--- src/rtl/voice_bank_if.sv ---
// Groups the voice bank control, note-load and status signals into one bundle.
// Latency: none (wiring only).
// Backpressure: none; the done levels tell the master which voices can take a note.
interface voice_bank_if;
    logic       play;
    logic       beat;
    logic       new_note_one;
    logic       new_note_two;
    logic       new_note_three;
    logic [5:0] note_one;
    logic [5:0] note_two;
    logic [5:0] note_three;
    logic [5:0] duration_one;
    logic [5:0] duration_two;
    logic [5:0] duration_three;
    logic       note_one_done;
    logic       note_two_done;
    logic       note_three_done;
    logic [5:0] voice_note_one;
    logic [5:0] voice_note_two;
    logic [5:0] voice_note_three;
    logic       all_idle;
    logic       load_error;

    modport master (
        output play, beat,
        output new_note_one, new_note_two, new_note_three,
        output note_one, note_two, note_three,
        output duration_one, duration_two, duration_three,
        input  note_one_done, note_two_done, note_three_done,
        input  voice_note_one, voice_note_two, voice_note_three,
        input  all_idle, load_error
    );

    modport slave (
        input  play, beat,
        input  new_note_one, new_note_two, new_note_three,
        input  note_one, note_two, note_three,
        input  duration_one, duration_two, duration_three,
        output note_one_done, note_two_done, note_three_done,
        output voice_note_one, voice_note_two, voice_note_three,
        output all_idle, load_error
    );
endinterface

--- src/rtl/voice_bank.sv ---
// Three independent note-timing voices; VOICE_BANK_RELEASE_EN adds one silent beat after each note.
// Latency: a load is visible one cycle after its strobe; a note ends on the edge of its last counted beat.
// Backpressure: done level per voice; strobes to a busy voice are dropped and flagged in sticky load_error.
module voice_bank (
    input  logic         clk,
    input  logic         reset_n,
    voice_bank_if.slave  bus
);

    typedef enum logic [1:0] {
        ST_IDLE    = 2'd0,
        ST_PLAY    = 2'd1
`ifdef VOICE_BANK_RELEASE_EN
        , ST_RELEASE = 2'd2
`endif
    } state_t;

    logic [2:0] strobe;
    logic [5:0] note_in [3];
    logic [5:0] dur_in  [3];
    logic [2:0] done;
    logic [5:0] vnote   [3];
    logic [2:0] busy_hit;
    logic       counting;
    logic       err_q;

    assign strobe     = {bus.new_note_three, bus.new_note_two, bus.new_note_one};
    assign note_in[0] = bus.note_one;
    assign note_in[1] = bus.note_two;
    assign note_in[2] = bus.note_three;
    assign dur_in[0]  = bus.duration_one;
    assign dur_in[1]  = bus.duration_two;
    assign dur_in[2]  = bus.duration_three;

    // Beats only advance notes while the bank is playing.
    assign counting = bus.play & bus.beat;

    genvar v;
    generate
        for (v = 0; v < 3; v++) begin : g_voice
            state_t     state_q, state_d;
            logic [5:0] note_q, note_d;
            logic [5:0] rem_q, rem_d;
            logic       busy;

            // Voice state, latched note and remaining beat count.
            always_ff @(posedge clk or negedge reset_n) begin
                if (!reset_n) begin
                    state_q <= ST_IDLE;
                    note_q  <= '0;
                    rem_q   <= '0;
                end else begin
                    state_q <= state_d;
                    note_q  <= note_d;
                    rem_q   <= rem_d;
                end
            end

            // Next state: load when idle, count beats when playing, flag strobes while busy.
            always_comb begin
                state_d = state_q;
                note_d  = note_q;
                rem_d   = rem_q;
                busy    = 1'b0;
                case (state_q)
                    ST_IDLE: begin
                        // Zero-length notes are dropped silently, not treated as errors.
                        if (strobe[v] && (dur_in[v] != 6'd0)) begin
                            state_d = ST_PLAY;
                            note_d  = note_in[v];
                            rem_d   = dur_in[v];
                        end
                    end
                    ST_PLAY: begin
                        busy = strobe[v];
                        if (counting) begin
                            rem_d = rem_q - 6'd1;
                            if (rem_q == 6'd1) begin
`ifdef VOICE_BANK_RELEASE_EN
                                state_d = ST_RELEASE;
`else
                                state_d = ST_IDLE;
`endif
                            end
                        end
                    end
`ifdef VOICE_BANK_RELEASE_EN
                    ST_RELEASE: begin
                        busy = strobe[v];
                        if (counting) begin
                            state_d = ST_IDLE;
                        end
                    end
`endif
                    default: begin
                        state_d = ST_IDLE;
                    end
                endcase
            end

            assign busy_hit[v] = busy;
            assign done[v]     = (state_q == ST_IDLE);
            assign vnote[v]    = ((state_q == ST_PLAY) && bus.play) ? note_q : 6'd0;
        end
    endgenerate

    // Sticky flag: any strobe that landed on a busy voice, held until reset.
    always_ff @(posedge clk or negedge reset_n) begin
        if (!reset_n) begin
            err_q <= 1'b0;
        end else begin
            err_q <= err_q | (|busy_hit);
        end
    end

    assign bus.note_one_done    = done[0];
    assign bus.note_two_done    = done[1];
    assign bus.note_three_done  = done[2];
    assign bus.voice_note_one   = vnote[0];
    assign bus.voice_note_two   = vnote[1];
    assign bus.voice_note_three = vnote[2];
    assign bus.all_idle         = &done;
    assign bus.load_error       = err_q;

endmodule

--- src/flat_wrapper.sv ---
// flat-port wrapper written by rule: the top's interface ports become plain ports
module voice_bank_flat 
  (clk, reset_n, bus_play, bus_beat, bus_new_note_one, bus_new_note_two, bus_new_note_three, bus_note_one, bus_note_two, bus_note_three, bus_duration_one, bus_duration_two, bus_duration_three, bus_note_one_done, bus_note_two_done, bus_note_three_done, bus_voice_note_one, bus_voice_note_two, bus_voice_note_three, bus_all_idle, bus_load_error);
  voice_bank_if bus_i ();
  input  logic clk;
  input  logic reset_n;
  input wire logic [$bits(bus_i.play)-1:0] bus_play;
  input wire logic [$bits(bus_i.beat)-1:0] bus_beat;
  input wire logic [$bits(bus_i.new_note_one)-1:0] bus_new_note_one;
  input wire logic [$bits(bus_i.new_note_two)-1:0] bus_new_note_two;
  input wire logic [$bits(bus_i.new_note_three)-1:0] bus_new_note_three;
  input wire logic [$bits(bus_i.note_one)-1:0] bus_note_one;
  input wire logic [$bits(bus_i.note_two)-1:0] bus_note_two;
  input wire logic [$bits(bus_i.note_three)-1:0] bus_note_three;
  input wire logic [$bits(bus_i.duration_one)-1:0] bus_duration_one;
  input wire logic [$bits(bus_i.duration_two)-1:0] bus_duration_two;
  input wire logic [$bits(bus_i.duration_three)-1:0] bus_duration_three;
  output wire logic [$bits(bus_i.note_one_done)-1:0] bus_note_one_done;
  output wire logic [$bits(bus_i.note_two_done)-1:0] bus_note_two_done;
  output wire logic [$bits(bus_i.note_three_done)-1:0] bus_note_three_done;
  output wire logic [$bits(bus_i.voice_note_one)-1:0] bus_voice_note_one;
  output wire logic [$bits(bus_i.voice_note_two)-1:0] bus_voice_note_two;
  output wire logic [$bits(bus_i.voice_note_three)-1:0] bus_voice_note_three;
  output wire logic [$bits(bus_i.all_idle)-1:0] bus_all_idle;
  output wire logic [$bits(bus_i.load_error)-1:0] bus_load_error;
  assign bus_i.play = bus_play;
  assign bus_i.beat = bus_beat;
  assign bus_i.new_note_one = bus_new_note_one;
  assign bus_i.new_note_two = bus_new_note_two;
  assign bus_i.new_note_three = bus_new_note_three;
  assign bus_i.note_one = bus_note_one;
  assign bus_i.note_two = bus_note_two;
  assign bus_i.note_three = bus_note_three;
  assign bus_i.duration_one = bus_duration_one;
  assign bus_i.duration_two = bus_duration_two;
  assign bus_i.duration_three = bus_duration_three;
  assign bus_note_one_done = bus_i.note_one_done;
  assign bus_note_two_done = bus_i.note_two_done;
  assign bus_note_three_done = bus_i.note_three_done;
  assign bus_voice_note_one = bus_i.voice_note_one;
  assign bus_voice_note_two = bus_i.voice_note_two;
  assign bus_voice_note_three = bus_i.voice_note_three;
  assign bus_all_idle = bus_i.all_idle;
  assign bus_load_error = bus_i.load_error;
  voice_bank u_core (.clk(clk), .reset_n(reset_n), .bus(bus_i));
endmodule
--- config.mk ---
export PLATFORM = ihp-sg13g2
export DESIGN_NAME = voice_bank_flat
export DESIGN_NICKNAME = d
export VERILOG_FILES = /design/src/rtl/voice_bank_if.sv /design/src/rtl/voice_bank.sv /design/src/flat_wrapper.sv
export SDC_FILE = /design/constraint.sdc
export NUM_CORES = 1
export LEC_CHECK = 0
export CORE_UTILIZATION = 35
export DETAILED_ROUTE_END_ITERATION = 12
export DONT_BUFFER_PORTS = 1
export PLACE_DENSITY = 0.57
export SYNTH_ARGS = -nofsm -noshare
export SYNTH_HDL_FRONTEND = slang
export SYNTH_SLANG_ARGS = --single-unit
--- constraint.sdc ---
create_clock -name clk -period 1 [get_ports clk]
set_input_delay 0 -clock clk [delete_from_list [all_inputs] [get_ports clk]]
set_output_delay 0 -clock clk [all_outputs]
set_load 0.05 [all_outputs]
-- After elaboration in Yosys (flattened, before gate mapping)
Cells that the tools add are included.
Widths: inputs -> output; s select.
- equal/unequal tests: 15
- reductions and logical operators: 26
- add/subtract/negate cells: 3
- muxes and demuxes: 27
- bitwise logic cells: 2
- operators with widths (kind ; count):
    $mux 6 ; 9
    $pmux 6 s2 ; 3
    $reduce_and 3->1 ; 7
    $eq 6x1->1 const B ; 3
    $mux 2 ; 9
    $ne 2x1->1 const B ; 9
    $reduce_bool 6->1 ; 3
    $sub 6x1->6 const B ; 3
    $pmux 2 s2 ; 3
    $eq 2x1->1 const B ; 3
    $logic_and 1x1->1 ; 6
    $logic_not 2->1 ; 3
    $reduce_and 2->1 ; 3
    $reduce_bool 2->1 ; 3
    $mux 1 ; 3
    $reduce_or 3->1 ; 1
    $and 1x1->1 ; 1
    $or 1x1->1 ; 1
- flip-flop bits (word level): 43
- output and inout bits: 23

-- Depth between registers and ports, before layout
Gate-level depths: netlist of the first run.
- word-level depth: 4
- mapped depth: 5

-- Worst setup path before layout of the first run
Ideal clock, no wire load.
- kind: register -> register
- start point: register u_core.g_voice[1].state_q[0]
- end point: register u_core.g_voice[1].rem_q[0]
- path slack: -28 ps
- required time: 877 ps
- buffers on the path: 1
- stages on the path, launching flop included: 5
- arrival time: 904 ps
- path through: dfrbpq_1 -> buf_1 -> inv_1 -> mux2_1 -> mux2_2
- cells in the longest elaborated chain, start to end: 3
- elaborated cells on any way between the ends: 7
- RTL lines (element ; line ; source):
    start: declaration ; voice_bank.sv:41 ; state_t state_q, state_d;
    start signal: assignment ; voice_bank.sv:53 ; state_q <= state_d;
    $logic_not 2->1 (*) ; -- ;
    via bus_note_two_done ; flat_wrapper.sv:19 ; output wire logic [$bits(bus_i.note_two_done)-1:0] bus_note_two_done;
    $ne 2x1->1 (no source line) or $reduce_bool 2->1 (tied branches) ; -- ;
    $reduce_and 3->1 (no source line) ; -- ;
    end signal: assignment ; voice_bank.sv:55 ; rem_q <= rem_d;
    end: declaration ; voice_bank.sv:43 ; logic [5:0] rem_q, rem_d;
Mark *: on every way through the listed nets, which the timed path passes. The rest lies on a longest branch.
A chain may end at the register's enable or synchronous reset.

-- Worst setup path after layout of the first run
- start point: register u_core.g_voice[1].state_q[0]
- end point: output bus_voice_note_two[3]
- cells in the longest elaborated chain, start to end: 3
- RTL lines (element ; line ; source):
    $eq 2x1->1 ; voice_bank.sv:103 ; assign vnote[v] = ((state_q == ST_PLAY) && bus.play) ? note_q : 6'd0;
    $logic_and 1x1->1 ; voice_bank.sv:103 ;
    $mux 6 ; voice_bank.sv:103 ;
    end: declaration ; flat_wrapper.sv:22 ; output wire logic [$bits(bus_i.voice_note_two)-1:0] bus_voice_note_two;
Every way passes these cells.

==> results of run 1 <==
[metrics by stage]
stage                     total power [mW]  cell area [um^2]  instances  worst slack (ns)
after floorplan                       5.18              3940        228            0.0738
after global placement                5.63              4060        243            0.0714
after detailed placement              5.66              4060        243            0.0348
after CTS                             6.53              4900        293           0.00142
after global routing                  7.00              5020        296           -0.0111
final                                 6.62              5020        296            0.0715
[where the power goes]
| group | internal [mW] | switching, mW | total, mW |
|---|---|---|---|
| Sequential | 3.17 | 0.349 | 3.52 |
| Clock | 0.330 | 0.363 | 0.693 |
| Combinational | 1.10 | 1.31 | 2.41 |
| Total | 4.60 | 2.02 | 6.62 |
[per-layer routing]
| layer | up-vias | routed length (um) | GRT usage |
|---|---|---|---|
| Metal2 | 899 | 4950 | 0.165 |
| Metal3 | 45 | 3650 | 0.0927 |
| Metal5 | - | 0 | 0 |
| Metal4 | 0 | 189 | 0.000937 |
| Metal1 | 996 | - | - |
[logic make-up after synthesis]
kind of cell,count (synthesis)
and+or+nand+nor,96
AOI/OAI and AO/OA,43
DFF,40
buffers and inverters,25
muxes,22
xor gates and xnor gates,2
[worst max-delay path, cell delays in order, from the launching register on]
cell and delay, ns:
dfrbpq_2 0.22, buf_8 0.09, and2_2 0.13, buf_8 0.09, and2_2 0.17
[cell type report]
class	instances	share of cell area
Sequential cell	40	0.391
Inverter	17	0.0188
Timing Repair Buffer	67	0.193
Multi-Input combinational cell	163	0.371
Clock buffer	9	0.0260
[flip-flops by register name, indices dropped and copies added (netlist names)]
| signal | cells |
|---|---|
| u_core.g_voice.rem_q | 18 |
| u_core.g_voice.note_q | 18 |
| u_core.bus.load_error | 1 |
| u_core.g_voice.state_q | 3 |
[synthesized netlist by cell type (all sizes together)]
cell type   n  share of area
a22oi       1         0.0028
nand3b      2         0.0065
nand2b      5          0.012
nor2       11          0.020
and2       23          0.053
nand4       4          0.011
or4         3          0.011
or3         1         0.0032
nor3       19          0.044
nor4        7          0.022
a21oi      10          0.024
xor2        2         0.0074
o21ai      15          0.035
a21o        4          0.013
a221oi     13          0.048
dfrbpq     40           0.50
nand3       8          0.018
nor2b       1         0.0023
mux2       22           0.10
or2         3         0.0069
and3        2         0.0065
inv        17          0.024
buf         8          0.017
nand2       7          0.014
[worst min path at each step]
stage                                 endpoint  cells past startpoint
global placement    u_core.g_voice[2].rem_q[2]                      0
CTS                 u_core.g_voice[2].rem_q[2]                      0
finish              u_core.g_voice[0].rem_q[1]                      3
global route        u_core.g_voice[2].rem_q[1]                      3
floorplan                u_core.bus.load_error                      0
detailed placement  u_core.g_voice[2].rem_q[2]                      0
[timing repair]
item | CTS | global route
endpoints found under the hold margin | 77 | 40
hold buffers | 41 | 2
setup endpoints to repair | 12 | 29
pin swaps | 5 | 2
setup buffers | 0 | 1
resized for setup | 15 | 15
==> metrics.txt, run 1 <==
post-layout min period=0.929 ns; Post-Synthesis Cells=228; most frequent cells in the layout=dlygate4sd3_1, dfrbpq_1, mux2_1; Clock Path Buffers=2; Pleak=393 nW; crit path max fanout=6; Distinct cells, synth=29; DR DRC count=0; initial antenna violation count=0; Fillers=643; GPL Wtd Cong=0.497; Die Height=141 um; post-synthesis average cell area=17.3 um^2; CTS buffer count=9; crit path kind=reg -> out; setup TNS=0 ns; I/O pin count=66; Seq/Total Area, Yosys=0.498; largest family of logic cells by synthesized area=simple AND/OR/NAND/NOR gates; first-pass GRT wire length=13500 um; vias=1940; CP Data Required Time=1.00 ns; vias per inst=6.55; Global Route Usage Sum=0.0625; Register Area=1960 um^2; Die Area=19900 um^2; area grow syn2layout=27.6%; Worst Setup End Kind=output pin; Tcrit/Tclk final=0.929; gr ovfl total=0; Rows=27; syn_nets=271; clock root buffer=buf_4; # port buffers=0; CP endpoint=bus_voice_note_two[3]; diodes inserted=0; max-fanout violation count=1; worst r2r src=u_core.g_voice[2].state_q[0]; CTS H-tree depth=3; commonest non-fill, non-tap cell in the layout=dlygate4sd3_1; largest net degree at the start of global routing=41; Final ANT Viol Nets=0; initial core utilization=0.365; Yosys Warn Count=1; Hold Vio Cnt, Final=0; share of layout cells above drive strength 1=0.155; fmax=1.08 GHz; nets=341; Hold Crit Class=in -> reg; DRT iter0 DRCs=99; slew margin rel.=0.896; core footprint=10800 um^2; CTS clk-pin slew, worst paths=0.04 ns; Final Util=0.466; Compound-Gate Fraction of Synth Area=0.123; Slew @ Worst Pin=0.261 ns; clock skew=0.00468 ns; Worst Hold Launch=bus_play; Simple-Gate Fraction of Synth Area=0.230; Initial DRT Pass Iterations=4; max-slew violation count=0; Worst R2R Setup Slack=0.08 ns; post-synthesis mux area share=0.102; dpl hpwl=6120 um; chip width=141 um; post-DR wirelength/cell=29.7 um; Clk Latency, worst-skew pair=0.23 ns; worst endpoint data arrival time=0.93 ns; startpoint types=flip-flop; Fin Hold WS=0.0489 ns; outcome=complete, but fails checks; peak supply drop=0.0127 V; clk sinks=40; MaxCap Viol Count=0; count of state elements after synthesis=40; # setup viols final=0; failing checks=max-fanout violations; num tapcells=0; critical path launch point=u_core.g_voice[1].state_q[0]; WL final=8790 um; multi-input logic area=1870 um^2; TritonCTS clock tree=done; Cell Pwr Density=1320 nW/um^2; R2R depth=4; vias in the first global route=2021; xor and xnor area share after synthesis=0.00737; synthesized area=3940 um^2; Reg-to-Reg End=u_core.g_voice[2].note_q[1]
(Power assumes the default switching activity.)
==> run 2: changes to the inputs <==
Settings changed: CORE_ASPECT_RATIO from default to 1.75.
==> metrics.txt, run 2 (synthesized netlist as in run 1, its figures left out) <==
outcome=complete, but fails checks; failing checks=max-fanout violations; post-layout min period=0.963 ns; DR DRC count=0; share of layout cells above drive strength 1=0.117; chip width=115 um; diodes inserted=0; most frequent cells in the layout=dlygate4sd3_1, dfrbpq_1, buf_1; clk sinks=40; Worst R2R Setup Slack=0.04 ns; TritonCTS clock tree=done; gr ovfl total=0; Worst path max stage delay=0.22 ns; worst hold path depth=3; Hold Crit Class=in -> reg; Hold Vio Cnt, Final=0; vias per inst=6.42; Rows=36; unrepaired setup endpoints after global routing=yes; clock root buffer=buf_4; fmax=1.04 GHz; max-slew violation count=0; nets=362; Setup Slack @ Placement=0.0505 ns; num tapcells=0; largest net degree at the start of global routing=41; WL final=9250 um; Worst Hold Launch=bus_duration_three[4]; vias in the first global route=2013; setup TNS=0 ns; peak supply drop=0.00743 V; CP most frequent cell=buf_1; Tcrit/Tclk final=0.963; worst r2r src=u_core.g_voice[1].state_q[0]; initial antenna violation count=0; CTS H-tree depth=3; max-fanout violation count=1; MaxCap Viol Count=0; Reg-to-Reg End=u_core.g_voice[1].rem_q[1]; slew margin rel.=0.897; Final Util=0.484; Initial DRT Pass Iterations=4; I/O pin count=66; post-DR wirelength/cell=29.2 um; crit-path cells=buf_1 -> buf_1 -> buf_1 -> buf_1 -> buf_1 -> buf_1 -> buf_1 -> a221oi_1; Final ANT Viol Nets=0; Min-Delay Endpoint=u_core.g_voice[2].rem_q[5]; # setup viols final=0; Clock Path Buffers=2; # port buffers=0; critical path buffer and inverter count=7; core footprint=10800 um^2; Pleak=385 nW; vias=2036; R2R depth=8; Largest regs=u_core.g_voice.note_q: 18 flops, u_core.g_voice.rem_q: 18 flops, u_core.g_voice.state_q: 3 flops; CTS buffer count=9; Slew @ Worst Pin=0.258 ns; Die Area=20200 um^2; CP max stage cell=dfrbpq_2; GPL Wtd Cong=0.491; Cell Pwr Density=1300 nW/um^2; CP delay by family, top=buffers and inverters; worst endpoint data arrival time=1.05 ns; crit path max fanout=7; crit path kind=reg -> reg; post-route setup slack=0.0372 ns; commonest non-fill, non-tap cell in the layout=dlygate4sd3_1; CP Data Required Time=1.09 ns; Global Route Usage Sum=0.0636; Die Height=175 um; area grow syn2layout=33.4%; DRT iter0 DRCs=174; first-pass GRT wire length=13900 um; CTS clk-pin slew, worst paths=0.04 ns; Worst Setup End Kind=flip-flop; clock skew=0.00365 ns; startpoint types=flip-flop; dpl hpwl=6560 um; Clk Latency, worst-skew pair=0.23 ns; initial core utilization=0.363
run 2: changes by cell type in the layout (fill, tap and decap cells not counted), sizes merged:
| cell | delta |
|---|---|
| buf | +21 |
run 2: through the flow:
step                total power, mW  hold WS [ns]  std cells  cell area, um^2
detailed placement             5.84         0.116        251             4240
finish                         6.80        0.0134        317             5250
CTS                            6.68        -0.131        301             5060
global route                   7.17        0.0177        317             5250
floorplan                      5.18        0.0970        228             3940
global placement               5.80         0.117        251             4240
run 2: worst max path at each step:
stage	startpoint	endpoint	cells past startpoint
after CTS	u_core.g_voice[1].state_q[0]	bus_voice_note_two[3]	5
after detailed placement	u_core.g_voice[1].state_q[0]	u_core.g_voice[1].rem_q[5]	5
final	u_core.g_voice[1].state_q[0]	u_core.g_voice[1].rem_q[1]	8
after global placement	u_core.g_voice[1].state_q[0]	u_core.g_voice[1].rem_q[0]	4
after global routing	u_core.g_voice[1].state_q[0]	u_core.g_voice[1].rem_q[1]	8
after floorplan	u_core.g_voice[1].state_q[0]	u_core.g_voice[1].state_q[0]	4
run 2: where the power goes:
part           internal, mW  total (mW)  switching [mW]
Clock                 0.330       0.691           0.361
Combinational          1.24        2.59            1.35
Sequential             3.16        3.52           0.355
Total                  4.73        6.80            2.07
run 2: worst min-delay path: cells and delay by family:
family	cells	cell delay (ns)
AOI/OAI and AO/OA	3	0.21
run 2: cell type report:
| cell class | count | area [um^2] |
|---|---|---|
| sequential | 40 | 1960 |
| inverter | 17 | 94.3 |
| clock buffer | 9 | 131 |
| timing repair buffer | 88 | 1230 |
| multi-input combinational | 163 | 1830 |
| fill | 645 | 5590 |
run 2: repair_timing:
| action | in CTS | in global routing |
|---|---|---|
| resized for setup | 6 | 10 |
| setup buffers | 0 | 15 |
| hold buffers | 41 | 2 |
| pin swaps | 0 | 2 |
| endpoints found under the hold margin | 78 | 40 |
| setup endpoints to repair | 7 | 15 |
run 2: metal layers:
| metal | global-route usage | up-vias | wire length [um] |
|---|---|---|---|
| Metal1 | - | 1034 | - |
| Metal2 | 0.175 | 929 | 5340 |
| Metal3 | 0.0835 | 73 | 3460 |
| Metal4 | 0.00428 | 0 | 454 |
| Metal5 | 0 | - | 0 |
==> run 3: changes to the inputs <==
Settings changed: PLACE_DENSITY 0.57 to 0.55.
Clock period 1 ns to 1.02 ns, I/O delays scaled along.
==> metrics.txt, run 3 (synthesized netlist as in run 1, its figures left out) <==
outcome=complete, but fails checks; failing checks=max-fanout violations; post-DR wirelength/cell=30.8 um; I/O pin count=66; Clock Path Buffers=2; post-placement cell area=4050 um^2; slew margin rel.=0.902; Die Area=20200 um^2; clk sinks=40; largest net degree at the start of global routing=41; Clk Latency, worst-skew pair=0.23 ns; # port buffers=0; first-pass GRT wire length=14000 um; Initial DRT Pass Iterations=4; WL Metal2=5140 um; Global Route Usage Sum=0.0645; Hold Crit Class=in -> reg; unrepaired setup endpoints after global routing=no; max-slew violation count=0; max-fanout violation count=1; CTS H-tree depth=3; gr ovfl total=0; WL final=9080 um; nets=340; vias per inst=6.63; Final ANT Viol Nets=0; post-layout min period=0.968 ns; CTS buffer count=9; Hold Vio Cnt, Final=0; fmax=1.03 GHz; Slew @ Worst Pin=0.246 ns; num tapcells=0; Pleak=400 nW; commonest non-fill, non-tap cell in the layout=dlygate4sd3_1; initial antenna violation count=0; design area=5000 um^2; initial core utilization=0.363; GPL Wtd Cong=0.489; # setup viols final=0; Metal4 wire length=104 um; Fillers=638; peak supply drop=0.00857 V; Rows=36; Metal3 routed WL=3840 um; DRT iter0 DRCs=94; chip width=115 um; MaxCap Viol Count=0; worst endpoint data arrival time=1.07 ns; Die Height=175 um; core footprint=10800 um^2; clock root buffer=buf_4; setup TNS=0 ns; share of layout cells above drive strength 1=0.156; Worst Setup End Kind=flip-flop; Largest regs=u_core.g_voice.note_q: 18 flops, u_core.g_voice.rem_q: 18 flops, u_core.g_voice.state_q: 3 flops; vias in the first global route=2039; TritonCTS clock tree=done; startpoint types=input port; Total Power=6.47 mW; Tcrit/Tclk final=0.949; Cell Pwr Density=1290 nW/um^2; Fin Hold WS=0.0638 ns; CP Data Required Time=1.12 ns; DR DRC count=0; crit path max fanout=2; dpl hpwl=6420 um; vias=1957; diodes inserted=0; clock skew=0.00693 ns; area grow syn2layout=27.1%; CTS clk-pin slew, worst paths=0.04 ns; crit path kind=in -> reg; most frequent cells in the layout=dlygate4sd3_1, dfrbpq_1, mux2_1
==> run 3: cell count changes in the layout (fill, tap and decap cells not counted) <==
cell    previous run  this run
buf_2              7         6
buf_8              9         2
and2_2             2        20
and2_1            21         3
buf_4             11        10
buf_1             27        14
==> run 3: cell type report <==
| class | instances | area, um^2 | share of cell area |
|---|---|---|---|
| flip-flops and latches | 40 | 1960 | 0.392 |
| repair buffers | 66 | 949 | 0.190 |
| multi-input cells | 163 | 1870 | 0.373 |
| inverters | 17 | 94.3 | 0.0189 |
| clock buffers | 9 | 131 | 0.0261 |
==> run 3: path summary, 6_finish.rpt <==
kind / startpoint / endpoint / slack, ns / cells after the start
hold reg to reg: u_core.g_voice[1].note_q[3] / u_core.g_voice[1].note_q[3] / 0.32 / 1
max in group asynchronous: reset_n / u_core.bus.load_error / 0.55 / 2
setup reg to reg: u_core.g_voice[0].state_q[0] / u_core.g_voice[0].rem_q[5] / 0.07 / 4
hold / removal: bus_play / u_core.g_voice[1].rem_q[4] / 0.06 / 3
min in group asynchronous: reset_n / u_core.g_voice[0].note_q[3] / 0.43 / 2
setup / recovery: bus_duration_one[4] / u_core.g_voice[0].rem_q[5] / 0.05 / 5
==> run 3: layer usage <==
| layer | global-route usage | share of wire |
|---|---|---|
| Metal2 | 0.168 | 0.57 |
| Metal3 | 0.0957 | 0.42 |
| Metal5 | 0 | 0 |
| Metal4 | 0 | 0.011 |
==> run 3: critical path, stage by stage <==
cell	delay, ns
dlygate4sd3_1	0.41
o21ai_1	0.12
a221oi_1	0.09
dlygate4sd3_1	0.40
a21oi_1	0.06
==> run 3: timing repair <==
action	CTS	global route
endpoints found under the setup margin	19	21
hold buffers	41	2
gates resized for setup	24	6
endpoints found under the hold margin	77	40
setup buffers	0	1
pin swaps	1	5
==> run 3: report_power, final <==
| part | internal (mW) | switching, mW | total (mW) |
|---|---|---|---|
| clock | 0.323 | 0.351 | 0.675 |
| combinational | 1.07 | 1.27 | 2.33 |
| sequential | 3.10 | 0.357 | 3.46 |
| total | 4.49 | 1.97 | 6.47 |
==> run 3: per-stage QoR <==
stage	utilization	worst slack [ns]	std cells
3_3_place_gp	0.374	0.0825	242
6_report	0.461	0.0522	295
4_1_cts	0.452	0.0236	292
2_1_floorplan	-	0.0938	228
5_1_grt	0.461	0.000616	295
3_5_place_dp	0.374	0.0394	242
